## config.mk

```make
export PLATFORM = asap7
export DESIGN_NAME = div_hilo_unit
export DESIGN_NICKNAME = d
export VERILOG_FILES = /design/src/rtl/div_pkg.sv /design/src/rtl/div_sign_fix.sv /design/src/rtl/div_hilo_unit.sv
export SDC_FILE = /design/constraint.sdc
export NUM_CORES = 1
export LEC_CHECK = 0
export ABC_AREA = 1
export BUFFER_PORTS_ARGS = -buffer_cell BUFx2_ASAP7_75t_R
export CAP_MARGIN = 20
export CORE_MARGIN = 1.2
export CORE_UTILIZATION = 40
export CORNER = BC
export DETAILED_ROUTE_END_ITERATION = 16
export PLACE_DENSITY_LB_ADDON = 0.25
export REMOVE_ABC_BUFFERS = 1
export SLEW_MARGIN = 5
export SYNTH_ARGS = -nofsm -noshare
export SYNTH_HDL_FRONTEND = slang
export SYNTH_SLANG_ARGS = --single-unit
```

## constraint.sdc

```tcl
# times in ps, capacitances in fF
create_clock -name clock -period 180 [get_ports clock]
set_input_delay 36 -clock clock [delete_from_list [all_inputs] [get_ports clock]]
set_output_delay 36 -clock clock [all_outputs]
set_load 1 [all_outputs]
```

## src/rtl/div_pkg.sv

```systemverilog
// Shared types and constants for the HI/LO divide front-end: FSM encoding,
// capture-path selector, default sizing and the special result constants.
package div_pkg;

   localparam int DIV_WIDTH_DEF   = 32;
   localparam int DIV_LATENCY_DEF = 34;
   localparam int CNT_W           = 8;

   localparam logic [DIV_WIDTH_DEF-1:0] DBZ_QUOTIENT = '1;
   localparam logic [DIV_WIDTH_DEF-1:0] INT_MIN      = {1'b1, {(DIV_WIDTH_DEF-1){1'b0}}};

   typedef enum logic [1:0] {
      ST_IDLE    = 2'd0,
      ST_RUN     = 2'd1,
      ST_CAPTURE = 2'd2
   } div_state_t;

   typedef enum logic [1:0] {
      CAP_DIV = 2'd0,
      CAP_DBZ = 2'd1,
      CAP_OVF = 2'd2
   } cap_kind_t;

endpackage

```

## src/rtl/div_sign_fix.sv

```systemverilog
// Combinational sign handling around the unsigned divider: operand magnitudes
// on the request side, quotient/remainder re-signing on the result side.
module div_sign_fix
   import div_pkg::*;
#(
   parameter int WIDTH = DIV_WIDTH_DEF
) (
   input  logic [WIDTH-1:0] req_a,
   input  logic [WIDTH-1:0] req_b,
   input  logic             req_signed,
   output logic [WIDTH-1:0] mag_a,
   output logic [WIDTH-1:0] mag_b,
   output logic             req_neg_q,
   output logic             req_neg_r,
   output logic             req_ovf,
   input  logic [WIDTH-1:0] div_q,
   input  logic [WIDTH-1:0] div_r,
   input  logic             neg_q,
   input  logic             neg_r,
   output logic [WIDTH-1:0] res_q,
   output logic [WIDTH-1:0] res_r
);

   localparam logic [WIDTH-1:0] INT_MIN_W = {INT_MIN[DIV_WIDTH_DEF-1], {(WIDTH-1){1'b0}}};

   function automatic logic [WIDTH-1:0] neg_if(input logic neg, input logic [WIDTH-1:0] v);
      logic signed [WIDTH-1:0] sv;
      sv = v;
      return neg ? -sv : sv;
   endfunction

   logic signed [WIDTH-1:0] sa;
   logic signed [WIDTH-1:0] sb;
   logic                    a_neg;
   logic                    b_neg;

   assign sa    = req_a;
   assign sb    = req_b;
   assign a_neg = req_signed && (sa < 0);
   assign b_neg = req_signed && (sb < 0);

   // INT_MIN maps onto itself, which is its correct unsigned magnitude.
   assign mag_a     = neg_if(a_neg, req_a);
   assign mag_b     = neg_if(b_neg, req_b);
   assign req_neg_q = a_neg ^ b_neg;
   assign req_neg_r = a_neg;
   assign req_ovf   = req_signed && (req_a == INT_MIN_W) && (req_b == '1);

   assign res_q = neg_if(neg_q, div_q);
   assign res_r = neg_if(neg_r, div_r);

endmodule

```

## src/rtl/div_hilo_unit.sv

```systemverilog
// Request/writeback front-end for the fixed-latency sequential divider with
// architectural HI/LO registers. Define SIGNED_DIV_EN to honour req_signed.
module div_hilo_unit
   import div_pkg::*;
#(
   parameter int WIDTH       = DIV_WIDTH_DEF,
   parameter int DIV_LATENCY = DIV_LATENCY_DEF
) (
   input  logic             clock,
   input  logic             reset_n,
   input  logic             req_valid,
   output logic             req_ready,
   input  logic [WIDTH-1:0] req_a,
   input  logic [WIDTH-1:0] req_b,
   input  logic             req_signed,
   output logic             div_start,
   output logic [WIDTH-1:0] div_a,
   output logic [WIDTH-1:0] div_b,
   input  logic [WIDTH-1:0] div_q,
   input  logic [WIDTH-1:0] div_r,
   input  logic             hi_we,
   input  logic             lo_we,
   input  logic [WIDTH-1:0] wdata,
   output logic [WIDTH-1:0] hi,
   output logic [WIDTH-1:0] lo,
   output logic             busy,
   output logic             dbz
);

   localparam logic [CNT_W-1:0] CNT_LOAD  = CNT_W'(DIV_LATENCY - 1);
   localparam logic [WIDTH-1:0] DBZ_Q     = {WIDTH{DBZ_QUOTIENT[0]}};
   localparam logic [WIDTH-1:0] INT_MIN_W = {INT_MIN[DIV_WIDTH_DEF-1], {(WIDTH-1){1'b0}}};

   div_state_t       state;
   cap_kind_t        cap_kind;
   logic [CNT_W-1:0] cnt;
   logic [WIDTH-1:0] op_a;
   logic             accept;
   logic             req_dbz;

   logic [WIDTH-1:0] mag_a;
   logic [WIDTH-1:0] mag_b;
   logic [WIDTH-1:0] res_q;
   logic [WIDTH-1:0] res_r;
   logic             req_ovf;

   assign accept  = (state == ST_IDLE) && req_valid;
   assign req_dbz = (req_b == '0);

`ifdef SIGNED_DIV_EN
   logic req_neg_q;
   logic req_neg_r;
   logic neg_q;
   logic neg_r;

   div_sign_fix #(
      .WIDTH (WIDTH)
   ) u_sign_fix (
      .req_a      (req_a),
      .req_b      (req_b),
      .req_signed (req_signed),
      .mag_a      (mag_a),
      .mag_b      (mag_b),
      .req_neg_q  (req_neg_q),
      .req_neg_r  (req_neg_r),
      .req_ovf    (req_ovf),
      .div_q      (div_q),
      .div_r      (div_r),
      .neg_q      (neg_q),
      .neg_r      (neg_r),
      .res_q      (res_q),
      .res_r      (res_r)
   );

   always_ff @(posedge clock) begin
      if (accept) begin
         neg_q <= req_neg_q;
         neg_r <= req_neg_r;
      end
   end
`else
   logic unused_signed;

   assign unused_signed = req_signed;
   assign mag_a         = req_a;
   assign mag_b         = req_b;
   assign req_ovf       = 1'b0;
   assign res_q         = div_q;
   assign res_r         = div_r;
`endif

   // Dividend kept for the divide-by-zero writeback into HI.
   always_ff @(posedge clock) begin
      if (accept) begin
         op_a <= req_a;
      end
   end

   always_ff @(posedge clock or negedge reset_n) begin
      if (!reset_n) begin
         state     <= ST_IDLE;
         cap_kind  <= CAP_DIV;
         cnt       <= '0;
         hi        <= '0;
         lo        <= '0;
         dbz       <= 1'b0;
         busy      <= 1'b0;
         req_ready <= 1'b1;
         div_start <= 1'b0;
         div_a     <= '0;
         div_b     <= '0;
      end else begin
         case (state)
            ST_IDLE: begin
               if (hi_we) hi <= wdata;
               if (lo_we) lo <= wdata;
               if (req_valid) begin
                  dbz       <= 1'b0;
                  div_a     <= mag_a;
                  div_b     <= mag_b;
                  busy      <= 1'b1;
                  req_ready <= 1'b0;
                  // Zero divisor and INT_MIN/-1 never reach the divider.
                  if (req_dbz) begin
                     cap_kind <= CAP_DBZ;
                     state    <= ST_CAPTURE;
                  end else if (req_ovf) begin
                     cap_kind <= CAP_OVF;
                     state    <= ST_CAPTURE;
                  end else begin
                     cap_kind  <= CAP_DIV;
                     state     <= ST_RUN;
                     div_start <= 1'b1;
                     cnt       <= CNT_LOAD;
                  end
               end
            end
            ST_RUN: begin
               if (cnt == '0) begin
                  state     <= ST_CAPTURE;
                  div_start <= 1'b0;
               end else begin
                  cnt <= cnt - 1'b1;
               end
            end
            ST_CAPTURE: begin
               case (cap_kind)
                  CAP_DBZ: begin
                     lo  <= DBZ_Q;
                     hi  <= op_a;
                     dbz <= 1'b1;
                  end
                  CAP_OVF: begin
                     lo <= INT_MIN_W;
                     hi <= '0;
                  end
                  default: begin
                     lo <= res_q;
                     hi <= res_r;
                  end
               endcase
               state     <= ST_IDLE;
               busy      <= 1'b0;
               req_ready <= 1'b1;
            end
            default: begin
               state     <= ST_IDLE;
               busy      <= 1'b0;
               req_ready <= 1'b1;
               div_start <= 1'b0;
            end
         endcase
      end
   end

endmodule

```

==> flow_summary_export.csv, run 1 <==
group,metric,value,unit
floorplanning,chipWidth,20.1,um
logic_synthesis,synth_area_per_cell,0.136,um^2
detailed_routing,drt_iter0_drc,162,
timing,maxClockFrequency,5630,MHz
detailed_routing,dr_total_vias,10800,
floorplanning,initial_util,0.410,
global_routing,grt_start_max_net_pins,34,
finish,insertedDiodeCount,0,
clock_tree,cts-root-buf,"BUFx4_ASAP7_75t_R",
detailed_routing,detail_route.wl_per_cell,2.03,um
clock_tree,cts.htree.levels,4,
finish,final_cells,1689,
logic_synthesis,ys_ff_latch,175,
clock_tree,clk_pin_slew,12,ps
detailed_routing,route.antenna.remaining_nets,0,
clock_tree,cts-root-to-sink-buffers,2,
detailed_routing,routed_wire_length,3.43,mm
timing,setup-violations-final,0,
min_path,hold_path.class,"input port to flip-flop",
place,place.detailed.instances,1480,
floorplanning,ios,298,
place,place_congestion,0.555,
logic_synthesis,netlist_instances,915,
clock_tree,cts_tree,"done",
finish,drive_gt1_frac,0.429,
global_routing,grt.overflow.total,0,
clock_tree,tritoncts.num_buffers,17,
timing,clock_skew,5.68,ps
detailed_routing,drt_pass1_iterations,3,
worst_setup_path,critical_path_arrival,225,ps
worst_setup_path,worst-setup-path-type,"flip-flop to flip-flop",
logic_synthesis,synth_area,125,um^2
finish,finalCoreUtilization,0.582,
global_routing,grtUsageTotal,0.102,
finish,layout-area-overhead-vs-synth,41.9,%
timing,timing.final.ws_setup,2.53,ps
outcome,outcome,"complete, no violations",
logic_synthesis,post_synth_num_cell_types,29,
logic_synthesis,synth_seq_area_share,0.509,
power,powerDensity,46800,nW/um^2
timing,worst_slew_margin_rel,0.719,
floorplanning,die-area,403,um^2
detailed_routing,drc_errors,0,
global_routing,grt_pass1_vias,9956,
clock_tree,cts.sink_count,175,
worst_setup_path,timing.critical_path.to_type,"flip-flop",
timing,worst_pin_slew,90.0,ps
timing,final-max-slew-violation-count,0,
floorplanning,design.core.area,304,um^2
worst_setup_path,required,227,ps
finish,fin_nets,1714,
timing,fin_crit,177,ps
power,worst_ir_drop_vdd,10.9,mV
timing,hold-worst-slack,2.84,ps
finish,fillers,1621,
timing,final.period_utilization,0.986,
power,leak_pwr,91.0,nW
detailed_routing,detailed_route_vias_per_instance,6.37,
place,place.detailed.hpwl,2.49,mm
place,post-place-ws,-3.13,ps
logic_synthesis,synthesis.yosys.warnings,1,
timing,grt_setup_unrepaired,"true",
floorplanning,dieHeight,20.1,um
floorplanning,floorplan.rows,64,
clock_tree,worst_skew_pair.late_latency,65,ps
worst_setup_path,start_kind,"flip-flop",
timing,final_hold_viol_count,0,
worst_setup_path,crit_fanout,7,
run,timing.max_cap.violations,0,
place,port_buffers,296,
global_routing,grt_first_pass_wirelength,5.25,mm
-- what timing repair did --
item	CTS	global route
endpoints found under the hold margin	158	3
gates cloned	0	1
setup buffers	0	16
pin swaps	0	13
endpoints found under the setup margin	17	69
hold buffers	158	2
resized for setup	3	18
-- cells by family after synthesis --
| group | after synthesis | synth area share |
|---|---|---|
| AO/OA/AOI/OAI | 346 | 0.276 |
| buffers and inverters | 239 | 0.102 |
| flip-flops | 175 | 0.509 |
| AND/OR/NAND/NOR | 152 | 0.110 |
| XOR/XNOR | 2 | 0.00257 |
| other | 1 | 0.000350 |
-- Yosys cell counts, drive strengths merged --
cell,n,area share
AO32,1,0.00093
BUF,60,0.039
DFFHQN,32,0.075
OAI21,20,0.019
OAI22,2,0.0023
NOR2,90,0.064
DFFASRHQN,143,0.43
NAND2,22,0.016
OA21,68,0.056
TIEHI,1,0.00035
AO21,205,0.14
AND2,2,0.0014
AOI21,17,0.016
NAND3,1,0.0023
AOI22,16,0.019
OR4,1,0.00082
INV,179,0.063
AND3,34,0.024
OA22,17,0.020
XOR2,2,0.0026
OR2,2,0.0016
-- cell type report --
cell class | count | area [um^2] | area share
multi-input combinational | 500 | 48.7 | 0.275
clock inverter | 8 | 0.700 | 0.00395
tie | 143 | 6.25 | 0.0353
timing repair inverter | 1 | 0.0583 | 0.000329
timing repair buffer | 531 | 42.1 | 0.238
tap | 128 | 3.73 | 0.0211
sequential | 175 | 63.5 | 0.359
inverter | 179 | 8.02 | 0.0453
clock buffer | 24 | 4.08 | 0.0230
-- metrics by stage --
step                      TNS [ps]  area (um^2)  power, mW
final                            0          177       8.29
after global routing         -18.9          177       8.59
after CTS                        0          175       8.15
after detailed placement     -28.7          158       6.87
after global placement       -4.84          158       6.84
after floorplan             -39202          126       5.53
-- worst max-delay path, cell delays in order (launching register included) --
cell and delay (ps):
DFFASRHQNx1_ASAP7_75t_R 49, BUFx3_ASAP7_75t_R 23, AO21x2_ASAP7_75t_R 26, INVx5_ASAP7_75t_R 13, BUFx6f_ASAP7_75t_R 18, AO21x1_ASAP7_75t_R 12, OA22x2_ASAP7_75t_R 16
-- layout by cell type (no fill, tap or decap), drive strengths merged --
cell type,Yosys,final
AO32,1,1
NOR2,90,90
OA21,68,68
AOI21,17,17
DFFHQN,32,32
AND2,2,2
XOR2,2,2
AO21,205,205
OAI21,20,20
DFFASRHQN,143,143
NAND2,22,22
OR2,2,2
BUF,60,555
NAND3,1,1
AOI22,16,16
AND3,34,34
INV,179,188
OAI22,2,2
OA22,17,17
OR4,1,1
TIEHI,1,143
-- power breakdown --
group / leakage, nW / total (mW) / internal, mW / switching [mW]
sequential: 21.6 / 2.99 / 2.57 / 0.414
clock: 4.26 / 1.21 / 0.637 / 0.572
combinational: 65.1 / 4.10 / 2.09 / 2.01
-- metal layers --
metal  GRT usage  share of wire  wire, um
M2         0.234           0.36      1250
M3         0.196           0.46      1590
M4        0.0377           0.12       419
M5        0.0327          0.050       171
M6             0              0         0
M7             0              0         0
-- registers in the layout (all words and copies together) (netlist names) --
name and count:
hi 32, cap_kind 1, cnt 8, div_a 32
div_b 32, op_a 32, req_ready 1, lo 32
dbz 1, div_start 1, state 2, busy 1
-- final timing paths --
check	start	endpoint	slack, ps	cells past startpoint
setup reg to reg	state[0]	hi[28]	3	6
min in group asynchronous	reset_n	req_ready	8	4
max in group asynchronous	reset_n	lo[9]	107	5
setup / recovery	state[0]	hi[28]	3	6
hold reg to reg	cnt[7]	cnt[7]	37	1
hold / removal	wdata[12]	lo[12]	3	3
(Power assumes the default switching activity.)
==> inputs of run 2 (changes only) <==
--- a/config.mk
+++ b/config.mk
@@ -9,7 +9,7 @@
 export BUFFER_PORTS_ARGS = -buffer_cell BUFx2_ASAP7_75t_R
 export CAP_MARGIN = 20
 export CORE_MARGIN = 1.2
-export CORE_UTILIZATION = 40
+export CORE_UTILIZATION = 53
 export CORNER = BC
 export DETAILED_ROUTE_END_ITERATION = 16
 export PLACE_DENSITY_LB_ADDON = 0.25
==> constraint.sdc (replaced) <==
# times in ps, capacitances in fF
create_clock -name clock -period 170 [get_ports clock]
set_input_delay 34 -clock clock [delete_from_list [all_inputs] [get_ports clock]]
set_output_delay 34 -clock clock [all_outputs]
set_load 1 [all_outputs]
==> run 2 against run 1 <==
  * The flow now finishes with violations (negative setup slack)
  * Total power up 20%
  * Hold slack improved by 1.8 ps
  * Final cell count rose by 4.4%
  * Sequential power is 5% higher
  * Count of clock-buffer cells in the layout is 5 lower
  * Combinational power is 32% higher
  * Worst setup slack got worse by 17 ps
  * Critical path depth rose by 2
  * Clock skew decreased by 1.5 ps
==> flow_summary_export.csv, run 2 (synthesis gave the netlist of run 1 again) <==
group,metric,value,unit
clock_tree,tritoncts.num_buffers,17,
worst_setup_path,timing.critical_path.to_type,"flip-flop",
power,worst_ir_drop_vdd,16.5,mV
timing,fin_crit,185,ps
detailed_routing,route.antenna.remaining_nets,0,
worst_setup_path,crit_fanout,6,
finish,layout-area-overhead-vs-synth,52.9,%
detailed_routing,drt_iter0_drc,228,
timing,final.period_utilization,1.09,
floorplanning,design.core.area,231,um^2
clock_tree,cts_tree,"done",
worst_setup_path,reg2reg_slack,-15,ps
global_routing,grt_first_pass_wirelength,5.29,mm
global_routing,grt_pass1_vias,10200,
global_routing,grt.overflow.total,0,
finish,fillers,927,
floorplanning,ios,298,
timing,final-max-slew-violation-count,0,
finish,final_common_cell,"BUFx2_ASAP7_75t_R",
clock_tree,worst_skew_pair.late_latency,63,ps
floorplanning,dieHeight,17.7,um
clock_tree,cts-root-buf,"BUFx4_ASAP7_75t_R",
finish,final_area,191,um^2
timing,grt_setup_unrepaired,"true",
place,port_buffers,296,
outcome,violations,"negative setup slack",
place,place_congestion,0.561,
finish,mostFrequentLayoutCells,"BUFx2_ASAP7_75t_R, AO21x1_ASAP7_75t_R, INVx1_ASAP7_75t_R",
floorplanning,initial_util,0.540,
timing,timing.final.ws_setup,-14.6,ps
timing,setup-violations-final,110,
detailed_routing,drt_pass1_iterations,4,
run,timing.max_cap.violations,0,
timing,worst_pin_slew,76.0,ps
min_path,hp-start,"req_a[7]",
floorplanning,floorplan.rows,56,
min_path,hold_path.class,"input port to flip-flop",
clock_tree,cts-root-to-sink-buffers,2,
place,place.detailed.hpwl,2.39,mm
global_routing,grtUsageTotal,0.129,
detailed_routing,detail_route.wl_per_cell,2.20,um
finish,insertedDiodeCount,0,
finish,fin_nets,1805,
timing,clock_skew,4.18,ps
floorplanning,chipWidth,17.7,um
global_routing,grt_start_max_net_pins,41,
worst_setup_path,critical_path_arrival,233,ps
outcome,outcome,"finished with violations",
detailed_routing,detailed_route_vias_per_instance,6.61,
place,place_area,159,um^2
detailed_routing,routed_wire_length,3.87,mm
clock_tree,cts.htree.levels,4,
power,powerDensity,52100,nW/um^2
power,leak_pwr,105,nW
worst_setup_path,crit_path_start,"state[0]",
clock_tree,cts.sink_count,175,
finish,finalCoreUtilization,0.826,
worst_setup_path,worst-setup-path-type,"flip-flop to flip-flop",
floorplanning,die-area,315,um^2
worst_setup_path,critical_r2r_launch,"state[0]",
detailed_routing,dr_total_vias,11700,
worst_setup_path,required,218,ps
timing,final_hold_viol_count,0,
detailed_routing,drc_errors,0,
timing,maxClockFrequency,5420,MHz
timing,worst_slew_margin_rel,0.762,
worst_setup_path,start_kind,"flip-flop",
finish,drive_gt1_frac,0.477,
clock_tree,clk_pin_slew,17,ps
==> run 2: cell types whose count changed in the layout (fill, tap and decap cells not counted), moves of 2 or more <==
cell | before | now
BUFx3_ASAP7_75t_R | 45 | 153
BUFx2_ASAP7_75t_R | 460 | 417
NOR2x1_ASAP7_75t_R | 88 | 64
NOR2x2_ASAP7_75t_R | 2 | 26
BUFx12f_ASAP7_75t_R | 4 | 14
BUFx6f_ASAP7_75t_R | 25 | 31
CKINVDCx5p33_ASAP7_75t_R | 0 | 2
CKINVDCx6p67_ASAP7_75t_R | 0 | 2
INVx1_ASAP7_75t_R | 173 | 171
INVx3_ASAP7_75t_R | 4 | 2
INVx6_ASAP7_75t_R | 0 | 2
==> run 2: report_power, final <==
group          total [mW]  switching (mW)  internal (mW)
Sequential           3.13           0.411           2.72
Clock                1.38           0.690          0.685
Combinational        5.43            2.49           2.94
Total                9.94            3.60           6.34
==> run 2: what timing repair did <==
item / CTS / global route
gates cloned: 3 / 15
pin swaps: 2 / 23
endpoints found under the setup margin: 115 / 185
hold endpoints to repair: 155 / 0
resized for setup: 22 / 111
setup buffers: 10 / 73
hold buffers: 160 / 0
==> run 2: layout make-up <==
class	count	area [um^2]	share of cell area
Sequential cell	175	63.5	0.333
Tie cell	143	6.25	0.0328
Clock buffer	19	3.78	0.0198
Timing Repair Buffer	622	53.4	0.280
Tap cell	112	3.27	0.0171
Multi-Input combinational cell	500	50.2	0.263
Inverter	179	8.08	0.0423
Clock inverter	13	2.26	0.0118
Timing Repair inverter	1	0.0875	0.000458
==> run 2: path summary, 6_finish.rpt <==
path,cells past startpoint,to
max in group asynchronous,3,req_ready
min reg2reg,1,cnt[7]
min,4,div_a[7]
min in group asynchronous,3,div_a[18]
max,8,lo[19]
max reg2reg,8,lo[19]
==> run 2: stage by stage <==
step	std cells	power (mW)	TNS [ps]	setup slack [ps]	hold WS [ps]
floorplan	997	5.85	-40952	-343	8.21
global placement	1472	7.30	-230	-6.77	35.9
detailed placement	1472	7.35	-345	-11.5	35.6
CTS	1677	8.92	-584	-12.2	4.80
global route	1764	10.2	-1192	-17.7	3.27
finish	1764	9.94	-712	-14.6	4.61
==> run 2: metal layers <==
metal,global-route usage,wire length [um],vias to the layer above
M4,0.0458,569,175
M2,0.290,1190,6136
M7,0,0,-
M1,-,-,4240
M5,0.0394,162,2
M3,0.259,1950,1115
M6,0,0,0
==> run 2: critical path, stage by stage, from the launching register on <==
cell and delay [ps]:
DFFASRHQNx1_ASAP7_75t_R 49, INVx3_ASAP7_75t_R 11, NOR2x2_ASAP7_75t_R 10, BUFx6f_ASAP7_75t_R 17
AO21x2_ASAP7_75t_R 26, BUFx6f_ASAP7_75t_R 18, BUFx12f_ASAP7_75t_R 15, NOR2x1_ASAP7_75t_R 8
AO21x1_ASAP7_75t_R 12
